## config.mk

```make
export PLATFORM = ihp-sg13g2
export DESIGN_NAME = pc_unit_flat
export DESIGN_NICKNAME = d
export VERILOG_FILES = /design/src/rtl/mips_pkg.sv /design/src/rtl/pc_unit_if.sv /design/src/rtl/pc_next_mux.sv /design/src/rtl/pc_unit.sv /design/src/flat_wrapper.sv
export SDC_FILE = /design/constraint.sdc
export NUM_CORES = 1
export LEC_CHECK = 0
export BUFFER_PORTS_ARGS = -buffer_cell sg13g2_buf_2
export CORE_MARGIN = 20
export CORE_UTILIZATION = 54
export DETAILED_ROUTE_END_ITERATION = 10
export GPL_ROUTABILITY_DRIVEN = 0
export PLACE_DENSITY = 0.83
export REMOVE_ABC_BUFFERS = 1
export SETUP_SLACK_MARGIN = 0.02
export SYNTH_ARGS = -nofsm -noshare
export SYNTH_HDL_FRONTEND = slang
export SYNTH_SLANG_ARGS = --single-unit
export TNS_END_PERCENT = 10
```

## constraint.sdc

```tcl
create_clock -name clk -period 3 [get_ports clk]
set_input_delay 0.45 -clock clk [delete_from_list [all_inputs] [get_ports clk]]
set_output_delay 0.45 -clock clk [all_outputs]
set_load 0.005 [all_outputs]
```

## src/rtl/mips_pkg.sv

```systemverilog
// Shared constants and encodings for the MIPS PC/control-flow sequencer.
package mips_pkg;

  localparam int unsigned XLEN     = 32;
  localparam int unsigned IMM_W    = 16;
  localparam int unsigned JIDX_W   = 26;

  localparam logic [XLEN-1:0] DEF_RESET_PC  = 32'h0000_3000;
  localparam logic [XLEN-1:0] DEF_EXIT_CODE = 32'd10;

  typedef enum logic {
    RUN  = 1'b0,
    HALT = 1'b1
  } state_e;

  typedef enum logic [2:0] {
    SEL_HOLD = 3'd0,
    SEL_SEQ  = 3'd1,
    SEL_JR   = 3'd2,
    SEL_J    = 3'd3,
    SEL_BR   = 3'd4
  } pc_sel_e;

  // Word-offset immediate to a sign-extended byte offset.
  function automatic logic [XLEN-1:0] br_offset(input logic [IMM_W-1:0] imm);
    return {{(XLEN-IMM_W-2){imm[IMM_W-1]}}, imm, 2'b00};
  endfunction

endpackage

```

## src/rtl/pc_unit_if.sv

```systemverilog
// Decoder-to-sequencer bus: control flags and operands in, PC/status out.
interface pc_unit_if;
  logic        IsJR;
  logic        IsSyscall;
  logic        IsJ;
  logic        BranchTaken;
  logic [15:0] Imm16;
  logic [25:0] JTarget;
  logic [31:0] RsData;
  logic [31:0] V0;
  logic [31:0] A0;
  logic [31:0] PC;
  logic [31:0] PCPlus4;
  logic        Halted;
  logic [31:0] Disp;
  logic [31:0] CycleCnt;
  logic [31:0] InstrCnt;

  modport master (
    output IsJR, IsSyscall, IsJ, BranchTaken, Imm16, JTarget, RsData, V0, A0,
    input  PC, PCPlus4, Halted, Disp, CycleCnt, InstrCnt
  );

  modport slave (
    input  IsJR, IsSyscall, IsJ, BranchTaken, Imm16, JTarget, RsData, V0, A0,
    output PC, PCPlus4, Halted, Disp, CycleCnt, InstrCnt
  );
endinterface

```

## src/rtl/pc_next_mux.sv

```systemverilog
// Combinational next-PC datapath: selects and computes the next PC from a select code.
module pc_next_mux
  import mips_pkg::*;
(
  input  pc_sel_e     sel_i,
  input  logic [31:0] pc_i,
  input  logic [31:0] pc_plus4_i,
  input  logic [31:0] rs_data_i,
  input  logic [25:0] j_target_i,
  input  logic [15:0] imm16_i,
  output logic [31:0] next_pc_c
);

  // Target computation per select; jr targets are forced word-aligned.
  always_comb begin
    next_pc_c = pc_i;
    case (sel_i)
      SEL_HOLD: next_pc_c = pc_i;
      SEL_SEQ:  next_pc_c = pc_plus4_i;
      SEL_JR:   next_pc_c = rs_data_i & ~32'h0000_0003;
      SEL_J:    next_pc_c = {pc_plus4_i[31:28], j_target_i, 2'b00};
      SEL_BR:   next_pc_c = pc_plus4_i + br_offset(imm16_i);
      default:  next_pc_c = pc_i;
    endcase
  end

endmodule

```

## src/rtl/pc_unit.sv

```systemverilog
// PC register, RUN/HALT sequencer, syscall side effects and performance counters.
module pc_unit
  import mips_pkg::*;
#(
  parameter logic [31:0] RESET_PC  = DEF_RESET_PC,
  parameter logic [31:0] EXIT_CODE = DEF_EXIT_CODE
) (
  input logic       clk,
  input logic       rst,
  pc_unit_if.slave  bus
);

  state_e      state_q, state_d;
  logic [31:0] pc_q, pc_d;
  logic [31:0] disp_q, disp_d;
  logic [31:0] cyc_q, cyc_d;
  logic [31:0] instr_q, instr_d;
  pc_sel_e     pc_sel;
  logic [31:0] pc_plus4_c;
  logic [31:0] next_pc_c;

  assign pc_plus4_c = pc_q + 32'd4;

  pc_next_mux u_mux (
    .sel_i      (pc_sel),
    .pc_i       (pc_q),
    .pc_plus4_i (pc_plus4_c),
    .rs_data_i  (bus.RsData),
    .j_target_i (bus.JTarget),
    .imm16_i    (bus.Imm16),
    .next_pc_c  (next_pc_c)
  );

  // Next-state, select priority and side effects; HALT holds everything.
  always_comb begin
    state_d = state_q;
    pc_sel  = SEL_HOLD;
    disp_d  = disp_q;
    cyc_d   = cyc_q;
    instr_d = instr_q;
    if (state_q == RUN) begin
      cyc_d = cyc_q + 32'd1;
      if (bus.IsSyscall) begin
        if (bus.V0 == EXIT_CODE) begin
          state_d = HALT;
          pc_sel  = SEL_HOLD;
        end else begin
          pc_sel  = SEL_SEQ;
          disp_d  = bus.A0;
          instr_d = instr_q + 32'd1;
        end
      end else begin
        instr_d = instr_q + 32'd1;
        if (bus.IsJR)             pc_sel = SEL_JR;
        else if (bus.IsJ)         pc_sel = SEL_J;
        else if (bus.BranchTaken) pc_sel = SEL_BR;
        else                      pc_sel = SEL_SEQ;
      end
    end
    pc_d = next_pc_c;
  end

  // State, PC, display and counter registers with synchronous reset.
  always_ff @(posedge clk) begin
    if (rst) begin
      state_q <= RUN;
      pc_q    <= RESET_PC;
      disp_q  <= 32'd0;
      cyc_q   <= 32'd0;
      instr_q <= 32'd0;
    end else begin
      state_q <= state_d;
      pc_q    <= pc_d;
      disp_q  <= disp_d;
      cyc_q   <= cyc_d;
      instr_q <= instr_d;
    end
  end

  assign bus.PC       = pc_q;
  assign bus.PCPlus4  = pc_plus4_c;
  assign bus.Halted   = (state_q == HALT);
  assign bus.Disp     = disp_q;
  assign bus.CycleCnt = cyc_q;
  assign bus.InstrCnt = instr_q;

endmodule

```

## src/flat_wrapper.sv

```systemverilog
// flat-port wrapper written by rule: the top's interface ports become plain ports
module pc_unit_flat import mips_pkg::*;
#(
  parameter logic [31:0] RESET_PC  = DEF_RESET_PC,
  parameter logic [31:0] EXIT_CODE = DEF_EXIT_CODE
)
  (clk, rst, bus_IsJR, bus_IsSyscall, bus_IsJ, bus_BranchTaken, bus_Imm16, bus_JTarget, bus_RsData, bus_V0, bus_A0, bus_PC, bus_PCPlus4, bus_Halted, bus_Disp, bus_CycleCnt, bus_InstrCnt);
  pc_unit_if bus_i ();
  input logic clk;
  input logic rst;
  input wire logic [$bits(bus_i.IsJR)-1:0] bus_IsJR;
  input wire logic [$bits(bus_i.IsSyscall)-1:0] bus_IsSyscall;
  input wire logic [$bits(bus_i.IsJ)-1:0] bus_IsJ;
  input wire logic [$bits(bus_i.BranchTaken)-1:0] bus_BranchTaken;
  input wire logic [$bits(bus_i.Imm16)-1:0] bus_Imm16;
  input wire logic [$bits(bus_i.JTarget)-1:0] bus_JTarget;
  input wire logic [$bits(bus_i.RsData)-1:0] bus_RsData;
  input wire logic [$bits(bus_i.V0)-1:0] bus_V0;
  input wire logic [$bits(bus_i.A0)-1:0] bus_A0;
  output wire logic [$bits(bus_i.PC)-1:0] bus_PC;
  output wire logic [$bits(bus_i.PCPlus4)-1:0] bus_PCPlus4;
  output wire logic [$bits(bus_i.Halted)-1:0] bus_Halted;
  output wire logic [$bits(bus_i.Disp)-1:0] bus_Disp;
  output wire logic [$bits(bus_i.CycleCnt)-1:0] bus_CycleCnt;
  output wire logic [$bits(bus_i.InstrCnt)-1:0] bus_InstrCnt;
  assign bus_i.IsJR = bus_IsJR;
  assign bus_i.IsSyscall = bus_IsSyscall;
  assign bus_i.IsJ = bus_IsJ;
  assign bus_i.BranchTaken = bus_BranchTaken;
  assign bus_i.Imm16 = bus_Imm16;
  assign bus_i.JTarget = bus_JTarget;
  assign bus_i.RsData = bus_RsData;
  assign bus_i.V0 = bus_V0;
  assign bus_i.A0 = bus_A0;
  assign bus_PC = bus_i.PC;
  assign bus_PCPlus4 = bus_i.PCPlus4;
  assign bus_Halted = bus_i.Halted;
  assign bus_Disp = bus_i.Disp;
  assign bus_CycleCnt = bus_i.CycleCnt;
  assign bus_InstrCnt = bus_i.InstrCnt;
  pc_unit #(.RESET_PC(RESET_PC), .EXIT_CODE(EXIT_CODE)) u_core (.clk(clk), .rst(rst), .bus(bus_i));
endmodule
```

==> results.toml, run 1 <==
[global_routing]
grt_usage_pct = 12.76
grt_use_metal2_pct = 33.50
grt_pass1_wl_um = 66540
use_metal3_pct = 18.71
overflow = 0
grt_max_degree = 17
grt_pass1_vias = 9430
grt.busiest_layer = "Metal2"
grtUsagemetal4_pct = 0.6003
antenna_found_initial = 0

[synthesis]
yosysUniqueCellTypes = 36
ys_ff_latch = 127
syn_area_per_cell_um2 = 13.97
yosysSeqAreaShare_pct = 38.79
synth.largest_area_cell = "dfrbpq_1"
synth_cells = 1148
synth_area_leaders = "dfrbpq_1, xnor2_1, nor2_1"
syn_area_um2 = 16040
yosysWarnings = 1
yosys.area.top_type_share_pct = 38.79
synthFlopType = "dfrbpq_1"

[worst_setup_path]
startpoint_type = "flop"
critPathCaptureType = "output pin"
path_class = "flop to output pin"
cp.arrival_ps = 2340
worst-path-max-fanout = 8
crit_required_ps = 2550

[route]
routedWlPerCell_um = 27.03
via_count = 9698
first_pass_iters = 5
drc = 0
vias_per_cell = 5.972
antenna_violating_nets_post_route = 0
routed_wirelength_um = 43900
drt_iter0_markers = 801

[clock_network]
clock_path_buffers = 3
cts_tree = "built"
cts_hold_buf = 0
htree_levels = 5
clock_latency_ps = 370
cts.sink_count = 127
root_buffer = "buf_8"
clk_pin_slew_worst_paths_ps = 20
cts_buffers = 49

[power]
p_leak_nw = 605.4
p_sw_w = 0.0009784
p_int_w = 0.004173
clock_power_share_pct = 43.1
p_seq_share_pct = 46.5
power_density_nw_per_um2 = 243.4
ir_worst_vdd_v = 0.003959
swShare_pct = 18.99
combPwrFrac_pct = 10.3

[placed_design]
place_area_um2 = 19590
dp.cells = 1567
port_buffers = 298
dp_hpwl_um = 34710

[worst_hold_path]
hold_class = "input port to flop"

[die]
taps = 0
initial_utilization_pct = 56.12
core_area_um2 = 28580
fp.dieW_um = 212.3
rows = 44
die_h_um = 212.3
ioPinCount = 305
die_area_um2 = 45090

[timing]
setup_tns_ps = 0
drv_fanout = 1
max_slew_margin_pct = 83.39
finClkSkew_ps = 5.939
final_hold_viol_count = 0
worst_pin_slew_ps = 416.5
timing.fmax_mhz = 358.1
slew_violations = 0
setup_violations = 0
min_period_over_period_pct = 93.08
rsz0062_at_grt = "no"
min_period_ps = 2792

[status]
outcome = "complete, but fails checks"
violations = "fanout limit"

[finish]
layout.nets = 1769
mostFrequentLayoutCells = "buf_2, nor2_1, dfrbpq_1, tiehi, nand2_1"
final_common_cell = "buf_2"
antennaDiodeCount = 0
final_cell_area_um2 = 21170
instances_no_fill = 1624
areaGrowthSynthToFinish_pct = 31.98
layout-drive-gt1-share_pct = 22.29
fillerInstances = 1317

[job]
maxCapViolCount = 0
## repair_timing
| action | CTS | global route |
|---|---|---|
| setup buffers | 4 | 3 |
| gates resized for setup | 0 | 2 |
| endpoints found under the setup margin | 4 | 4 |
| pin swaps | 2 | 2 |
## power by group through the flow
stage	logic, W	registers, W	clock network, W
finish	0.000533	0.00240	0.00222
global route	0.000588	0.00240	0.00233
global placement	0.000507	0.00241	0
CTS	0.000523	0.00240	0.00224
detailed placement	0.000520	0.00241	0
floorplan	0.000270	0.00242	0
## flip-flops by register name, indices dropped and copies added, names as in the netlist
register             cells
u_core.bus.Halted        1
u_core.bus.InstrCnt     32
u_core.bus.Disp         32
u_core.bus.PC           30
u_core.bus.CycleCnt     32
## synthesized netlist by cell type (11+ instances only)
master	count
nand3_1	37
buf_2	13
nor2b_1	11
nor4_1	23
inv_1	56
nor2_1	132
and2_1	30
mux2_1	18
a21oi_1	81
nand2b_1	46
nor3_1	56
a22oi_1	26
buf_1	83
or2_1	14
dfrbpq_1	127
xor2_1	39
nand2_1	111
nand3b_1	12
and4_1	12
a221oi_1	27
xnor2_1	67
o21ai_1	48
nand4_1	34
a21o_1	15
## metrics by stage
step	hold WS, ps	worst slack [ps]	power, W	utilization (%)
2_1_floorplan	285.0	114.6	0.002686	-
3_3_place_gp	291.1	291.8	0.002919	68.54
3_5_place_dp	296.2	233.5	0.002934	68.54
4_1_cts	231.5	52.26	0.005157	73.94
5_1_grt	234.8	60.08	0.005319	74.07
6_report	256.3	207.5	0.005152	74.07
## routing by layer
metal / part of all wire, % / routed length, um
Metal5: 0.064 / 28
Metal4: 6.0 / 2644
Metal3: 42 / 18290
Metal2: 52 / 22930
## cell families (layout without fill, tap and decap cells)
logic type	after synthesis	count (layout)	share of synthesized area (%)
DFF	127	127	38.79
AOI/OAI and AO/OA	198	198	12.78
xor gates and xnor gates	106	106	9.593
muxes	18	18	2.036
and+or+nand+nor	543	543	30.14
other	2	131	0.09050
buffers and inverters	154	501	6.573
## critical path: stages, from the launching register on
cell and delay [ps]:
dfrbpq_1 270, nand4_1 140, buf_2 120, nor3_1 200, nand4_1 150, buf_2 120
nor4_2 220, and2_2 210, and4_1 210, nand2_1 100, xnor2_1 140, buf_2 110
## layout make-up
type	instances	area, um^2	share of cell area [%]
multi-input combinational	865	8762	41.39
inverter	56	304.8	1.440
sequential	127	6222	29.39
clock buffer	49	1504	7.106
clock inverter	1	5.443	0.02571
tie	131	950.7	4.491
timing repair buffer	395	3420	16.16
## path summary, 6_finish.rpt
| path | start | end | slack (ps) | cells after the start |
|---|---|---|---|---|
| worst max-delay path | u_core.bus.PC[7] | bus_PCPlus4[31] | 210 | 11 |
| worst min-delay path | bus_A0[8] | u_core.bus.Disp[8] | 260 | 3 |
| worst max register to register | u_core.bus.PC[7] | u_core.bus.PC[29] | 230 | 14 |
| worst min register to register | u_core.bus.Disp[3] | u_core.bus.Disp[3] | 300 | 2 |
Power figures use the tool's default switching activity.
==> inputs of run 2 (changes only) <==
--- a/config.mk
+++ b/config.mk
@@ -7,10 +7,9 @@
 export LEC_CHECK = 0
 export BUFFER_PORTS_ARGS = -buffer_cell sg13g2_buf_2
 export CORE_MARGIN = 20
-export CORE_UTILIZATION = 54
+export CORE_UTILIZATION = 40
 export DETAILED_ROUTE_END_ITERATION = 10
 export GPL_ROUTABILITY_DRIVEN = 0
-export PLACE_DENSITY = 0.83
 export REMOVE_ABC_BUFFERS = 1
 export SETUP_SLACK_MARGIN = 0.02
 export SYNTH_ARGS = -nofsm -noshare
==> constraint.sdc (replaced) <==
create_clock -name clk -period 2.7 [get_ports clk]
set_input_delay 0.405 -clock clk [delete_from_list [all_inputs] [get_ports clk]]
set_output_delay 0.405 -clock clk [all_outputs]
set_load 0.005 [all_outputs]
==> run 2 against run 1 <==
  * The flow still finishes with violations (fanout limit)
  * Wire length fell by 0.51%
  * Final cell count is 2.0% higher
  * Largest cell class unchanged
  * Utilization down 19 points
  * Critical endpoint is now bus_PCPlus4[24]
  * Register-to-register slack worse by 40 ps
  * Worst hold slack lost 50 ps
  * Clock power rose by 12%
==> results.toml, run 2 (synthesis gave the netlist of run 1 again) <==
[route]
drt_iter0_markers = 552
via_count = 9458
wl_metal4_um = 1704
routed_wirelength_um = 43670
drc = 0
vias_per_cell = 5.711
wl_metal3_um = 19370
wl_metal2_um = 22570
first_pass_iters = 5
antenna_violating_nets_post_route = 0
routedWlPerCell_um = 26.37

[finish]
layout-drive-gt1-share_pct = 22.83
final_common_cell = "buf_2"
instances_no_fill = 1656
fillerInstances = 2297
antennaDiodeCount = 0
areaGrowthSynthToFinish_pct = 33.68
mostFrequentLayoutCells = "buf_2, nor2_1, tiehi"
layout.nets = 1801
final_cell_area_um2 = 21440

[power]
p_leak_nw = 1223
ir_worst_vdd_v = 0.007127
combPwrFrac_pct = 10.4
clock_power_share_pct = 43.3
p_int_w = 0.004643
p_seq_share_pct = 46.3
p_sw_w = 0.001112
power_density_nw_per_um2 = 268.5
swShare_pct = 19.32

[worst_setup_path]
crit_required_ps = 2300
startpoint_type = "flop"
path_class = "flop to output pin"
ff2ff_setup_slack_ps = 190
cp.arrival_ps = 2140
critPathCaptureType = "output pin"
worst-path-max-fanout = 6

[placed_design]
dp_hpwl_um = 35500
place_area_um2 = 19800
port_buffers = 298
dp.cells = 1593

[global_routing]
grt_usage_pct = 9.833
grtUsagemetal4_pct = 0
grt_use_metal2_pct = 24.63
grt_max_degree = 17
grt_pass1_vias = 9437
use_metal3_pct = 15.65
antenna_found_initial = 0
grt.busiest_layer = "Metal2"
grt_pass1_wl_um = 66120
overflow = 0

[die]
rows = 52
fp.dieW_um = 240.2
die_area_um2 = 57720
initial_utilization_pct = 40.87
core_area_um2 = 39250
die_h_um = 240.2
taps = 0
ioPinCount = 305

[timing]
slew_violations = 0
min_period_ps = 2543
max_slew_margin_pct = 81.37
final_hold_viol_count = 0
drv_fanout = 1
min_period_over_period_pct = 94.20
rsz0062_at_grt = "yes"
worst_pin_slew_ps = 467.0
finClkSkew_ps = 12.95
timing.fmax_mhz = 393.2
setup_violations = 0

[clock_network]
root_buffer = "buf_8"
cts.sink_count = 127
cts_tree = "built"
clock_path_buffers = 3
clock_latency_ps = 370
clk_pin_slew_worst_paths_ps = 20
htree_levels = 5
cts_buffers = 49

[status]
outcome = "complete, but fails checks"
violations = "fanout limit"

[worst_hold_path]
hold_class = "input port to flop"

[job]
maxCapViolCount = 0
run 2: power groups by stage:
stage               Clock [W]  Combinational, W  Sequential [W]
global route          0.00262          0.000662         0.00267
floorplan                   0          0.000300         0.00268
detailed placement          0          0.000587         0.00268
finish                0.00249          0.000599         0.00266
CTS                   0.00253          0.000590         0.00266
global placement            0          0.000580         0.00268
run 2: per-stage QoR:
step                      setup WS (ps)  util, %  setup TNS (ps)  hold slack [ps]  power, W
after floorplan                  -185.4        -          -590.8            285.0  0.002984
after global placement            112.3    50.44               0            291.9  0.003260
after detailed placement          72.76    50.44               0            295.5  0.003269
after CTS                         40.23    54.37               0            182.2  0.005778
after global routing             -45.80    54.63          -110.2            152.1  0.005953
final                             156.7    54.63               0            206.0  0.005756
run 2: worst max-delay path, stage by stage, from the launching register on:
cell and delay [ps]:
dfrbpq_2 200, nand4_1 160, nor3_1 130, buf_2 140, nand4_1 190, buf_1 120, buf_1 70, buf_1 90
nor2_1 110, buf_1 120, nand2_1 70, xnor2_1 220, buf_2 150
run 2: layout make-up:
| type | instances | area, um^2 | area share, % |
|---|---|---|---|
| Multi-Input combinational cell | 865 | 8782 | 40.96 |
| Sequential cell | 127 | 6225 | 29.03 |
| Timing Repair Buffer | 427 | 3669 | 17.11 |
| Clock buffer | 49 | 1504 | 7.015 |
| Tie cell | 131 | 950.7 | 4.434 |
| Inverter | 56 | 304.8 | 1.422 |
| Clock inverter | 1 | 5.443 | 0.02539 |
run 2: final timing paths:
check,startpoint,end,depth (start not counted)
min reg2reg,u_core.bus.Disp[21],u_core.bus.Disp[21],2
max,u_core.bus.PC[2],bus_PCPlus4[24],12
min,bus_A0[20],u_core.bus.Disp[20],3
max reg2reg,u_core.bus.PC[2],u_core.bus.PC[30],15
run 2: metal layers:
layer   up-vias  part of all wire [%]
Metal1     4918                     -
Metal2     4274                    52
Metal4        7                   3.9
Metal5        -                 0.066
Metal3      259                    44
run 2: timing repair:
action                     CTS  global route
setup endpoints to repair    5            24
hold buffers                 0             0
pin swaps                    3            11
setup buffers                3            11
resized for setup            2             7
==> inputs of run 3 (changes only) <==
--- a/config.mk
+++ b/config.mk
@@ -5,7 +5,7 @@
 export SDC_FILE = /design/constraint.sdc
 export NUM_CORES = 1
 export LEC_CHECK = 0
-export BUFFER_PORTS_ARGS = -buffer_cell sg13g2_buf_2
+export BUFFER_PORTS_ARGS = -buffer_cell sg13g2_buf_4
 export CORE_MARGIN = 20
 export CORE_UTILIZATION = 40
 export DETAILED_ROUTE_END_ITERATION = 10
==> run 3 against run 2 <==
  * The run still ends with fanout limit unresolved
  * Die area unchanged
  * Critical path depth fell by 1
  * Critical endpoint is now bus_PCPlus4[29]
  * Global-route usage rose by 0.090 points
  * Clock-buffer cell count unchanged
  * Final cell count down 0.12%
  * Sequential cell count stayed put
  * Utilization increased by 4.1 points
  * Sequential share of layout area shrank 2.0 points
  * Wire length rose by 1.3%
  * Via count shrank 2.1%
  * Design area grew 7.5%
  * Clock skew is 3.6 ps lower
==> results.toml, run 3 (synthesis gave the netlist of run 1 again) <==
[global_routing]
grt_usage_pct = 9.923
antenna_found_initial = 0
grt_max_degree = 17
grt_pass1_wl_um = 66660
overflow = 0
grt_pass1_vias = 9493

[worst_setup_path]
worst-path-max-fanout = 6
crit_slowest_cell = "dfrbpq_1"
r2r_end = "u_core.bus.PC[30]"
reg2reg_depth = 16
path_class = "flop to output pin"
path_cells = "nand4_1 -> nor3_1 -> buf_4 -> nand4_1 -> buf_2 -> nor4_2 -> and2_2 -> buf_1 -> nand3_1 -> xnor2_1 -> buf_4"
cp.buffers_inverters = 4
slowest_delay_ps = 240
r2r_start = "u_core.bus.PC[7]"
crit_required_ps = 2300
cp_top_family = "simple AND/OR/NAND/NOR gates"
ff2ff_setup_slack_ps = 110
cp.arrival_ps = 2200
critPathCaptureType = "output pin"
startpoint_type = "flop"

[route]
via_count = 9258
vias_per_cell = 5.597
drc = 0
first_pass_iters = 4
routed_wirelength_um = 44260
antenna_violating_nets_post_route = 0
drt_iter0_markers = 470
routedWlPerCell_um = 26.76

[timing]
slew_violations = 0
min_period_ps = 2605
setup_tns_ps = 0
max_slew_margin_pct = 71.98
drv_fanout = 1
final_hold_viol_count = 0
timing.fmax_mhz = 383.8
min_period_over_period_pct = 96.50
setup_violations = 0
worst_pin_slew_ps = 702.6
finClkSkew_ps = 9.312
fin_hold_ws_ps = 206.4
rsz0062_at_grt = "yes"

[power]
p_leak_nw = 1172
power_density_nw_per_um2 = 252.5
ir_worst_vdd_v = 0.006628

[clock_network]
root_buffer = "buf_8"
cts.sink_count = 127
htree_levels = 5
cts_buffers = 49
clock_path_buffers = 3
cts_tree = "built"
clk_pin_slew_worst_paths_ps = 20
clock_latency_ps = 370

[die]
ioPinCount = 305
fp.dieW_um = 240.2
rows = 52
initial_utilization_pct = 40.87
taps = 0
die_h_um = 240.2
die_area_um2 = 57720
core_area_um2 = 39250

[status]
outcome = "complete, but fails checks"
violations = "fanout limit"

[finish]
antennaDiodeCount = 0
mostFrequentLayoutCells = "buf_4, nor2_1, tiehi"
instances_no_fill = 1654
fillerInstances = 2174
areaGrowthSynthToFinish_pct = 43.67
layout.nets = 1799
fin_util_pct = 58.71
layout-drive-gt1-share_pct = 22.73
final_cell_area_um2 = 23040
final_common_cell = "buf_4"

[worst_hold_path]
hold_class = "input port to flop"
min-delay-start = "bus_A0[25]"
worstHoldPathCells = 3
min_to = "u_core.bus.Disp[25]"

[placed_design]
dp_hpwl_um = 36020
place_area_um2 = 21370
port_buffers = 298
dp.cells = 1588

[job]
maxCapViolCount = 0
[run 3: what timing repair did]
item,4_1_cts,5_1_grt
pin swaps,3,8
endpoints found under the hold margin,0,0
endpoints found under the setup margin,5,28
hold buffers,0,0
resized for setup,4,7
setup buffers,5,11
[run 3: cell type report]
class | count | area, um^2 | share of cell area (%)
tie cells | 131 | 950.7 | 4.126
flip-flops and latches | 127 | 6227 | 27.02
repair buffers | 425 | 5280 | 22.91
clock buffers | 49 | 1504 | 6.528
clock inverters | 1 | 5.443 | 0.02362
inverters | 56 | 304.8 | 1.323
multi-input cells | 865 | 8771 | 38.06
[run 3: worst max-delay path by stage]
stage,depth (start not counted),start,endpoint,slack [ps]
after CTS,10,u_core.bus.PC[4],bus_PCPlus4[31],30
after global placement,13,bus_Imm16[0],u_core.bus.PC[26],110
after detailed placement,13,bus_Imm16[1],u_core.bus.PC[26],80
after floorplan,11,u_core.bus.PC[7],u_core.bus.PC[21],-190
final,11,u_core.bus.PC[7],bus_PCPlus4[29],90
after global routing,16,u_core.bus.PC[7],u_core.bus.PC[30],-60
[run 3: per-stage QoR]
| step | setup WS, ps | power, W |
|---|---|---|
| 2_1_floorplan | -185.4 | 0.002984 |
| 3_3_place_gp | 112.0 | 0.003350 |
| 3_5_place_dp | 82.25 | 0.003358 |
| 4_1_cts | 32.31 | 0.005848 |
| 5_1_grt | -59.66 | 0.006023 |
| 6_report | 94.62 | 0.005819 |
[run 3: report_power, final]
group / switching [W] / internal, W
logic: 0.000331 / 0.000347
clock network: 0.000719 / 0.00175
registers: 0.0000425 / 0.00262
total: 0.00109 / 0.00473
[run 3: per-layer routing]
layer   share of wire (%)  vias to the layer above  wire (um)  global-route usage (%)
Metal5                  0                        -          0                       0
Metal4                3.0                        0       1328                 0.02257
Metal3                 45                      202      19980                   16.13
Metal2                 52                     4152      22950                   24.41
Metal1                  -                     4904          -                       -
[run 3: worst min-delay path, stage by stage]
cell,delay [ps]
buf_4,60
nand2_1,30
a21oi_1,50
